File: src/rtl/lsu_ctrl.sv
// Load/store sequencer: one memory instruction at a time over a single-outstanding req/ack bus.
// state | meaning:  IDLE - waiting to accept | BUSY - request on bus | DONE - one-cycle result/exception
module lsu_ctrl #(
  parameter int TIMEOUT     = 255,
  parameter int INST_ID_LEN = 6,
  parameter logic [INST_ID_LEN-1:0] ID_LB  = INST_ID_LEN'(1),
  parameter logic [INST_ID_LEN-1:0] ID_LH  = INST_ID_LEN'(2),
  parameter logic [INST_ID_LEN-1:0] ID_LW  = INST_ID_LEN'(3),
  parameter logic [INST_ID_LEN-1:0] ID_LBU = INST_ID_LEN'(4),
  parameter logic [INST_ID_LEN-1:0] ID_LHU = INST_ID_LEN'(5),
  parameter logic [INST_ID_LEN-1:0] ID_SB  = INST_ID_LEN'(6),
  parameter logic [INST_ID_LEN-1:0] ID_SH  = INST_ID_LEN'(7),
  parameter logic [INST_ID_LEN-1:0] ID_SW  = INST_ID_LEN'(8)
) (
  input  logic                   clk_i,
  input  logic                   rst_i,
  input  logic                   valid_i,
  input  logic [INST_ID_LEN-1:0] instr_id_i,
  input  logic [31:0]            addr_i,
  input  logic [31:0]            wdata_i,
  input  logic [4:0]             rd_i,
  input  logic                   flush_i,
  output logic                   stall_o,
  output logic                   wb_valid_o,
  output logic [31:0]            rdata_o,
  output logic [4:0]             rd_o,
  output logic                   misalign_o,
  output logic                   bus_err_o,
  output logic                   mem_req_o,
  output logic                   mem_we_o,
  output logic [31:0]            mem_addr_o,
  output logic [31:0]            mem_wdata_o,
  output logic [3:0]             mem_be_o,
  input  logic                   mem_ack_i,
  input  logic [31:0]            mem_rdata_i
);

  typedef enum logic [1:0] {IDLE, BUSY, DONE} state_t;

  localparam int CW = (TIMEOUT > 1) ? $clog2(TIMEOUT) : 1;
  localparam logic [CW-1:0] TC = CW'(TIMEOUT - 1);

  state_t          state, state_nxt;
  logic            is_ls, is_load, sext;
  logic [1:0]      size;
  logic            misalign_in, accept, kill;
  logic [3:0]      be_in;
  logic [31:0]     wdata_in;

  logic [1:0]      off_q, size_q;
  logic            load_q, sext_q, flush_q;
  logic [4:0]      rd_q;
  logic [CW-1:0]   cnt;
  logic            wb_q, mis_q, err_q;
  logic [31:0]     lane, load_ext;

  // size: 0 byte, 1 halfword, 2 word
  always_comb begin
    is_ls   = 1'b1;
    is_load = 1'b1;
    sext    = 1'b0;
    size    = 2'd2;
    case (instr_id_i)
      ID_LB:   begin size = 2'd0; sext = 1'b1; end
      ID_LH:   begin size = 2'd1; sext = 1'b1; end
      ID_LW:   size = 2'd2;
      ID_LBU:  size = 2'd0;
      ID_LHU:  size = 2'd1;
      ID_SB:   begin size = 2'd0; is_load = 1'b0; end
      ID_SH:   begin size = 2'd1; is_load = 1'b0; end
      ID_SW:   begin size = 2'd2; is_load = 1'b0; end
      default: begin is_ls = 1'b0; is_load = 1'b0; end
    endcase
  end

  always_comb begin
    misalign_in = ((size == 2'd1) && addr_i[0]) || ((size == 2'd2) && (addr_i[1:0] != 2'b00));
    accept      = (state == IDLE) && valid_i && !flush_i && is_ls;
    kill        = flush_q || flush_i;
    case (size)
      2'd0:    be_in = 4'b0001 << addr_i[1:0];
      2'd1:    be_in = addr_i[1] ? 4'b1100 : 4'b0011;
      default: be_in = 4'b1111;
    endcase
    case (size)
      2'd0:    wdata_in = {4{wdata_i[7:0]}};
      2'd1:    wdata_in = {2{wdata_i[15:0]}};
      default: wdata_in = wdata_i;
    endcase
  end

  always_comb begin
    lane = mem_rdata_i >> {off_q, 3'b000};
    case (size_q)
      2'd0:    load_ext = sext_q ? {{24{lane[7]}}, lane[7:0]} : {24'h0, lane[7:0]};
      2'd1:    load_ext = sext_q ? {{16{lane[15]}}, lane[15:0]} : {16'h0, lane[15:0]};
      default: load_ext = lane;
    endcase
  end

  always_ff @(posedge clk_i or posedge rst_i) begin
    if (rst_i) state <= IDLE;
    else       state <= state_nxt;
  end

  always_comb begin
    state_nxt = state;
    case (state)
      IDLE:    if (accept) state_nxt = misalign_in ? DONE : BUSY;
      BUSY:    if (mem_ack_i || (cnt == TC)) state_nxt = DONE;
      DONE:    state_nxt = IDLE;
      default: state_nxt = IDLE;
    endcase
  end

  always_ff @(posedge clk_i or posedge rst_i) begin
    if (rst_i) begin
      off_q       <= 2'b00;
      size_q      <= 2'd0;
      load_q      <= 1'b0;
      sext_q      <= 1'b0;
      flush_q     <= 1'b0;
      rd_q        <= 5'd0;
      cnt         <= '0;
      wb_q        <= 1'b0;
      mis_q       <= 1'b0;
      err_q       <= 1'b0;
      rdata_o     <= 32'h0;
      rd_o        <= 5'd0;
      mem_req_o   <= 1'b0;
      mem_we_o    <= 1'b0;
      mem_addr_o  <= 32'h0;
      mem_wdata_o <= 32'h0;
      mem_be_o    <= 4'b0000;
    end else begin
      wb_q  <= 1'b0;
      mis_q <= 1'b0;
      err_q <= 1'b0;
      case (state)
        IDLE: if (accept) begin
          off_q   <= addr_i[1:0];
          size_q  <= size;
          load_q  <= is_load;
          sext_q  <= sext;
          rd_q    <= rd_i;
          flush_q <= 1'b0;
          cnt     <= '0;
          if (misalign_in) begin
            mis_q <= 1'b1;
          end else begin
            mem_req_o   <= 1'b1;
            mem_we_o    <= !is_load;
            mem_addr_o  <= {addr_i[31:2], 2'b00};
            mem_be_o    <= be_in;
            mem_wdata_o <= wdata_in;
          end
        end
        BUSY: begin
          flush_q <= kill;
          if (mem_ack_i) begin
            mem_req_o <= 1'b0;
            mem_we_o  <= 1'b0;
            if (load_q && !kill) begin
              wb_q    <= 1'b1;
              rdata_o <= load_ext;
              rd_o    <= rd_q;
            end
          end else if (cnt == TC) begin
            mem_req_o <= 1'b0;
            mem_we_o  <= 1'b0;
            err_q     <= !kill;
          end else begin
            cnt <= cnt + 1'b1;
          end
        end
        default: ;
      endcase
    end
  end

  // a flush arriving in the DONE cycle still suppresses the result
  assign wb_valid_o = wb_q && !flush_i;
  assign misalign_o = mis_q && !flush_i;
  assign bus_err_o  = err_q && !flush_i;
  assign stall_o    = !rst_i && ((state == BUSY) || accept);

endmodule
File: config.mk
export PLATFORM = asap7
export DESIGN_NAME = lsu_ctrl
export DESIGN_NICKNAME = d
export VERILOG_FILES = /design/src/rtl/lsu_ctrl.sv
export SDC_FILE = /design/constraint.sdc
export NUM_CORES = 1
export LEC_CHECK = 0
export BUFFER_PORTS_ARGS = -buffer_cell BUFx2_ASAP7_75t_R
export CORE_UTILIZATION = 39
export CORNER = TC
export CTS_BUF_LIST = BUFx16f_ASAP7_75t_R
export CTS_CLUSTER_DIAMETER = 8
export DETAILED_ROUTE_END_ITERATION = 16
export PLACE_DENSITY = 0.63
export REMOVE_ABC_BUFFERS = 1
export SLEW_MARGIN = 10
export SYNTH_ARGS = -nofsm -noshare
export SYNTH_HDL_FRONTEND = slang
export SYNTH_SLANG_ARGS = --single-unit
export TNS_END_PERCENT = 20
File: constraint.sdc
# times in ps, capacitances in fF
create_clock -name clk_i -period 1130 [get_ports clk_i]
set_input_delay 226 -clock clk_i [delete_from_list [all_inputs] [get_ports clk_i]]
set_output_delay 226 -clock clk_i [all_outputs]
set_load 1 [all_outputs]
==> results.json, run 1 <==
{
  "core_um2": 258,
  "ff_latch_area_um2": 49.3,
  "antenna_left": 0,
  "switchingPower_w": 0.000148,
  "finalSetupViolCount": 0,
  "switching_share_pct": 31.8,
  "cp-end-kind": "flip-flop",
  "r2r_setup_slack_ps": 666,
  "crit_chain": "BUFx2 > NOR3x1 > OAI21x1 > AOI221x1 > BUFx3 > AND5x1 > AO221x1",
  "rsz0062_at_grt": "false",
  "postCtsSetupBuffers": 0,
  "first_global_vias": 7316,
  "postRouteWirelength_um": 2510,
  "ctsHoldBuffers": 0,
  "final_cell_area_um2": 133,
  "status": "completed",
  "yosysUniqueCellTypes": 34,
  "critical-path-top-delay-family": "compound AO/OA/AOI/OAI gates",
  "critPathRequiredTime_ps": 1166,
  "max_slew_margin_pct": 25.7,
  "grt-ovfl-total": 0,
  "ys_warn_count": 1,
  "initialDrtViolationCount": 172,
  "peakVddDrop_mv": 1.91,
  "grtUsageTotal_pct": 9.03,
  "clock-root-buffer": "BUFx16f",
  "synthCells": 751,
  "syn2layout_area_growth_pct": 29.1,
  "finalPower_w": 0.000464,
  "finalMaxSlewViolations": 0,
  "die_x_um": 18.3,
  "max_slew.worst_pin.slew_ps": 238,
  "via_per_inst": 6.60,
  "tns_ps": 0,
  "drive_gt1_share_pct": 38.4,
  "die_h_um": 18.3,
  "yosysTopAreaCell": "DFFASRHQNx1",
  "drt-pass1-iter-count": 4,
  "cts_max_path_buffers": 2,
  "maxCapViolCount": 0,
  "utilization_pct": 51.6,
  "wl_per_cell_um": 2.08,
  "p_leak_nw": 101,
  "max_freq_ghz": 1.57,
  "synth_area_leaders": "DFFASRHQNx1 (48%), OA21x2 (8.5%), AO21x1 (7.6%)",
  "numCtsBuffers": 17,
  "cp.arrival_ps": 672,
  "dieArea_um2": 333,
  "fin_crit_sh_pct": 56.3,
  "hold_viol": 0,
  "io_pins": 223,
  "grt_start_max_net_pins": 72,
  "n_antenna_cell": 0,
  "start_util_pct": 40.0,
  "vias": 7980,
  "power_frac_comb_pct": 26.8,
  "clkLatencyLatePin_ps": 60,
  "p_per_area_nw_per_um2": 3490,
  "synth_top_area_share_pct": 47.8,
  "critPathBufInv": 2,
  "synth-seq-cells": 130,
  "hpwl_um": 1820,
  "fillers": 1416,
  "row_count": 59,
  "cts_htree_levels": 4,
  "cp_slowest_cell": "OAI21x1",
  "cts_tree": "built",
  "startpoint_type": "input port",
  "placed_cell_area_um2": 125,
  "drc": 0,
  "intPower_w": 0.000316,
  "clkSinkCount": 130,
  "io_buffers": 220,
  "post_cts_resized": 0,
  "seqPwrFrac_pct": 33.4,
  "cp_max_fo": 66,
  "seq_area_frac_synth_pct": 47.8,
  "hp-class": "reg2reg",
  "finalClockSkew_ps": 5.61,
  "place_congestion": 0.548,
  "avgSynthCellArea_um2": 0.137,
  "critPathKind": "in2reg",
  "fin_crit_ps": 636,
  "clkPwrFrac_pct": 39.8,
  "max_stage_delay_ps": 104,
  "fin_nets": 1191,
  "multi_input_area_um2": 44.3,
  "netlist_area_um2": 103,
  "fin_hold_ws_ps": 56.2,
  "path_clk_slew_ps": 12,
  "grt_pass1_wl_um": 3890
}
-- layer usage --
layer / track usage [%] / up-vias / wire [um]
M2: 20.7 / 4343 / 963
M3: 16.7 / 532 / 1140
M7: 0 / - / 0
M1: - / 2991 / -
M5: 3.06 / 0 / 112
M6: 0 / 0 / 0
M4: 4.25 / 114 / 299
-- synth_stat cells --
master,number
OA211x2,19
AOI21x1,18
OA31x2,1
AOI211x1,1
AO22x1,8
NAND2x1,73
AO21x1,89
AO32x1,8
DFFASRHQNx1,130
OR5x1,1
BUFx6f,3
AOI22x1,19
AO221x1,1
AND5x1,2
TIELOx1,1
BUFx3,7
OAI21x1,5
NAND2x2,1
AOI221x1,2
NOR3x1,1
OR4x1,3
INVx1,131
AND2x2,37
BUFx2,37
OR3x1,7
XNOR2x2,1
AND4x1,11
OA21x2,86
AND3x1,9
NAND3x1,2
NOR2x1,21
XOR2x2,5
TIEHIx1,1
OR2x2,10
-- final cells by class --
type	instances	share of cell area, %
multi-input cells	441	33.3
tie cells	132	4.34
flip-flops and latches	130	37.0
inverters	131	4.34
well taps	118	2.59
clock inverters	15	1.92
repair buffers	226	12.4
clock buffers	17	4.10
-- worst register-to-register path: stages (launching register included) --
cell	delay (ps)
DFFASRHQNx1	153
INVx1	92
OA211x2	76
OA21x2	27
OA31x2	54
AOI22x1	34
-- layout by cell type (no fill, tap or decap), types with 3 or more instances in the layout --
cell type and count:
INVx4 3, OA21x2 86, BUFx2 220, OR2x2 10, AND4x1 11, AND3x1 9, NOR2x1 21, AOI22x1 19
OA211x2 19, CKINVDCx5p33 4, XOR2x2 5, AND2x2 37, INVx6 3, AO32x1 8, AO21x1 89, AO22x1 8
INVx1 130, AOI21x1 18, BUFx16f 17, NAND2x1 73, DFFASRHQNx1 130, OR4x1 3, TIEHIx1 130, OR3x1 7
OAI21x1 5, BUFx3 6
-- cell families after synthesis --
| logic type | Yosys count | share of synthesized area [%] |
|---|---|---|
| other | 2 | 0.0848 |
| AND/OR/NAND/NOR | 178 | 15.7 |
| buffers and inverters | 178 | 9.19 |
| flip-flops | 130 | 47.8 |
| XOR/XNOR | 6 | 0.933 |
| AO/OA/AOI/OAI | 257 | 26.3 |
-- sequential cells by signal (all words and copies together) (netlist names) --
signal and cells:
flush_q 1, size_q 2, cnt 8, state 2, rd_o 5, rd_q 5, mis_q 1, err_q 1
mem_wdata_o 32, load_q 1, mem_addr_o 30, sext_q 1, off_q 2, mem_req_o 1, mem_be_o 4, wb_q 1
rdata_o 32, mem_we_o 1
-- stage by stage --
step,cells,setup WS [ps]
after CTS,1210,496
final,1210,494
after global routing,1210,481
after detailed placement,1178,446
after floorplan,834,162
after global placement,1178,453
-- power groups by stage --
stage | clock network (W) | registers [W] | logic (W)
floorplan | 0 | 0.000155 | 0.0000888
global placement | 0 | 0.000157 | 0.000124
detailed placement | 0 | 0.000157 | 0.000125
CTS | 0.000186 | 0.000155 | 0.000125
global route | 0.000191 | 0.000156 | 0.000132
finish | 0.000185 | 0.000155 | 0.000125
-- final timing paths --
kind	from	end	cells after the start
max	instr_id_i[3]	mem_we_o$_DFFE_PP0P_	7
min	rdata_o[26]$_DFFE_PP0P_	rdata_o[26]$_DFFE_PP0P_	1
max reg2reg	off_q[0]$_DFFE_PP0P_	rdata_o[30]$_DFFE_PP0P_	5
min reg2reg	rdata_o[26]$_DFFE_PP0P_	rdata_o[26]$_DFFE_PP0P_	1
max in group asynchronous	rst_i	mem_wdata_o[15]$_DFFE_PP0P_	4
min in group asynchronous	rst_i	rdata_o[27]$_DFFE_PP0P_	2
Power figures use the tool's default switching activity.
==> inputs of run 2 (changes only) <==
==> constraint.sdc (replaced) <==
# times in ps, capacitances in fF
create_clock -name clk_i -period 620 [get_ports clk_i]
set_input_delay 124 -clock clk_i [delete_from_list [all_inputs] [get_ports clk_i]]
set_output_delay 124 -clock clk_i [all_outputs]
set_load 1 [all_outputs]
==> results.json, run 2 (same netlist as run 1, synthesis figures left out) <==
{
  "p_per_area_nw_per_um2": 6370,
  "initialDrtViolationCount": 166,
  "numCtsBuffers": 17,
  "p_leak_nw": 102,
  "hold_viol": 0,
  "drt-pass1-iter-count": 4,
  "io_buffers": 220,
  "final_cell_mix": "BUFx2 (220), INVx1 (130), DFFASRHQNx1 (130), TIEHIx1 (130), AO21x1 (89)",
  "cp.arrival_ps": 484,
  "cp_max_fo": 68,
  "rsz0062_at_grt": "false",
  "critPathKind": "in2reg",
  "grt-ovfl-total": 0,
  "drc": 0,
  "ctsHoldBuffers": 0,
  "final_common_cell": "BUFx2",
  "cts_tree": "built",
  "finalClockSkew_ps": 6.87,
  "core_um2": 258,
  "min_path_cells": 1,
  "postRouteWirelength_um": 2530,
  "fin_cells": 1213,
  "place_congestion": 0.543,
  "finalMaxSlewViolations": 0,
  "max_freq_ghz": 2.23,
  "io_pins": 223,
  "n_antenna_cell": 0,
  "hpwl_um": 1840,
  "multi_input_area_um2": 44.3,
  "status": "completed",
  "drive_gt1_share_pct": 38.5,
  "grt_pass1_wl_um": 3970,
  "tns_ps": 0,
  "postCtsSetupBuffers": 0,
  "die_h_um": 18.3,
  "row_count": 59,
  "start_util_pct": 40.0,
  "die_x_um": 18.3,
  "peakVddDrop_mv": 3.33,
  "vias": 8001,
  "m2Wirelength_um": 973,
  "via_per_inst": 6.60,
  "syn2layout_area_growth_pct": 29.1,
  "cts_htree_levels": 4,
  "route.m4.wl_um": 301,
  "clkLatencyLatePin_ps": 61,
  "dp_cells": 1181,
  "first_global_vias": 7551,
  "clkSinkCount": 130,
  "maxCapViolCount": 0,
  "antenna_left": 0,
  "finalSetupViolCount": 0,
  "ff_latch_area_um2": 49.3,
  "cts_max_path_buffers": 2,
  "fin_crit_ps": 449,
  "fillers": 1476,
  "grtUsageTotal_pct": 9.17,
  "path_clk_slew_ps": 12,
  "startpoint_type": "input port",
  "fin_nets": 1194,
  "dieArea_um2": 333,
  "grt_start_max_net_pins": 72,
  "max_slew.worst_pin.slew_ps": 266,
  "reg_top3": "mem_wdata_o: 32 flops, rdata_o: 32 flops, mem_addr_o: 30 flops",
  "max_slew_margin_pct": 17.0,
  "fin_crit_sh_pct": 72.4,
  "m3_length_um": 1150,
  "clock-root-buffer": "BUFx16f",
  "cp-end-kind": "flip-flop",
  "critPathRequiredTime_ps": 655,
  "post_cts_resized": 0,
  "wl_per_cell_um": 2.09,
  "rr_worst_depth": 6,
  "hp-class": "reg2reg"
}
run 2: layout make-up:
cell class	instances	area share (%)
tie	132	4.34
clock inverter	15	1.63
multi-input combinational	441	33.3
tap	118	2.59
timing repair buffer	229	12.7
inverter	131	4.34
clock buffer	17	4.10
sequential	130	37.0
run 2: layer usage:
metal	share of wire [%]	GRT usage (%)	vias up
M7	0	0	-
M3	45	16.8	514
M1	-	-	2997
M6	0	0	0
M5	4.2	2.94	0
M4	12	4.62	119
M2	38	21.1	4371
run 2: report_power, final:
part / internal, W / leakage, nW / total (W) / switching (W)
Combinational: 0.000123 / 68.7 / 0.000233 / 0.000110
Clock: 0.000202 / 10.6 / 0.000337 / 0.000135
Sequential: 0.000253 / 23.0 / 0.000277 / 0.0000245
Total: 0.000578 / 102 / 0.000847 / 0.000270
run 2: worst paths after layout:
kind                                          from                           to  slack (ps)
setup reg to reg              state[0]$_DFFE_PP0P_  mem_wdata_o[12]$_DFFE_PP0P_         231
hold reg to reg            rdata_o[26]$_DFFE_PP0P_      rdata_o[26]$_DFFE_PP0P_          57
min in group asynchronous                    rst_i      rdata_o[30]$_DFFE_PP0P_          75
hold / removal             rdata_o[26]$_DFFE_PP0P_      rdata_o[26]$_DFFE_PP0P_          57
setup / recovery                     instr_id_i[3]  mem_wdata_o[12]$_DFFE_PP0P_         171
max in group asynchronous                    rst_i      rdata_o[21]$_DFFE_PP0P_         416
run 2: through the flow:
stage	setup slack (ps)	hold slack, ps	instance area (um2)	utilization [%]	total power (W)
after floorplan	-246	55.2	105	-	0.000445
after global placement	138	57.0	125	48.6	0.000513
after detailed placement	133	57.1	125	48.6	0.000514
after CTS	185	57.1	133	51.6	0.000851
after global routing	156	58.4	133	51.6	0.000875
final	171	56.6	133	51.6	0.000847
run 2: critical path: stages:
cell      delay (ps)
BUFx2             17
NOR3x1            69
NOR2x1            37
AOI221x1          27
BUFx3             55
NAND2x2           24
BUFx6f            47
OA21x2            44
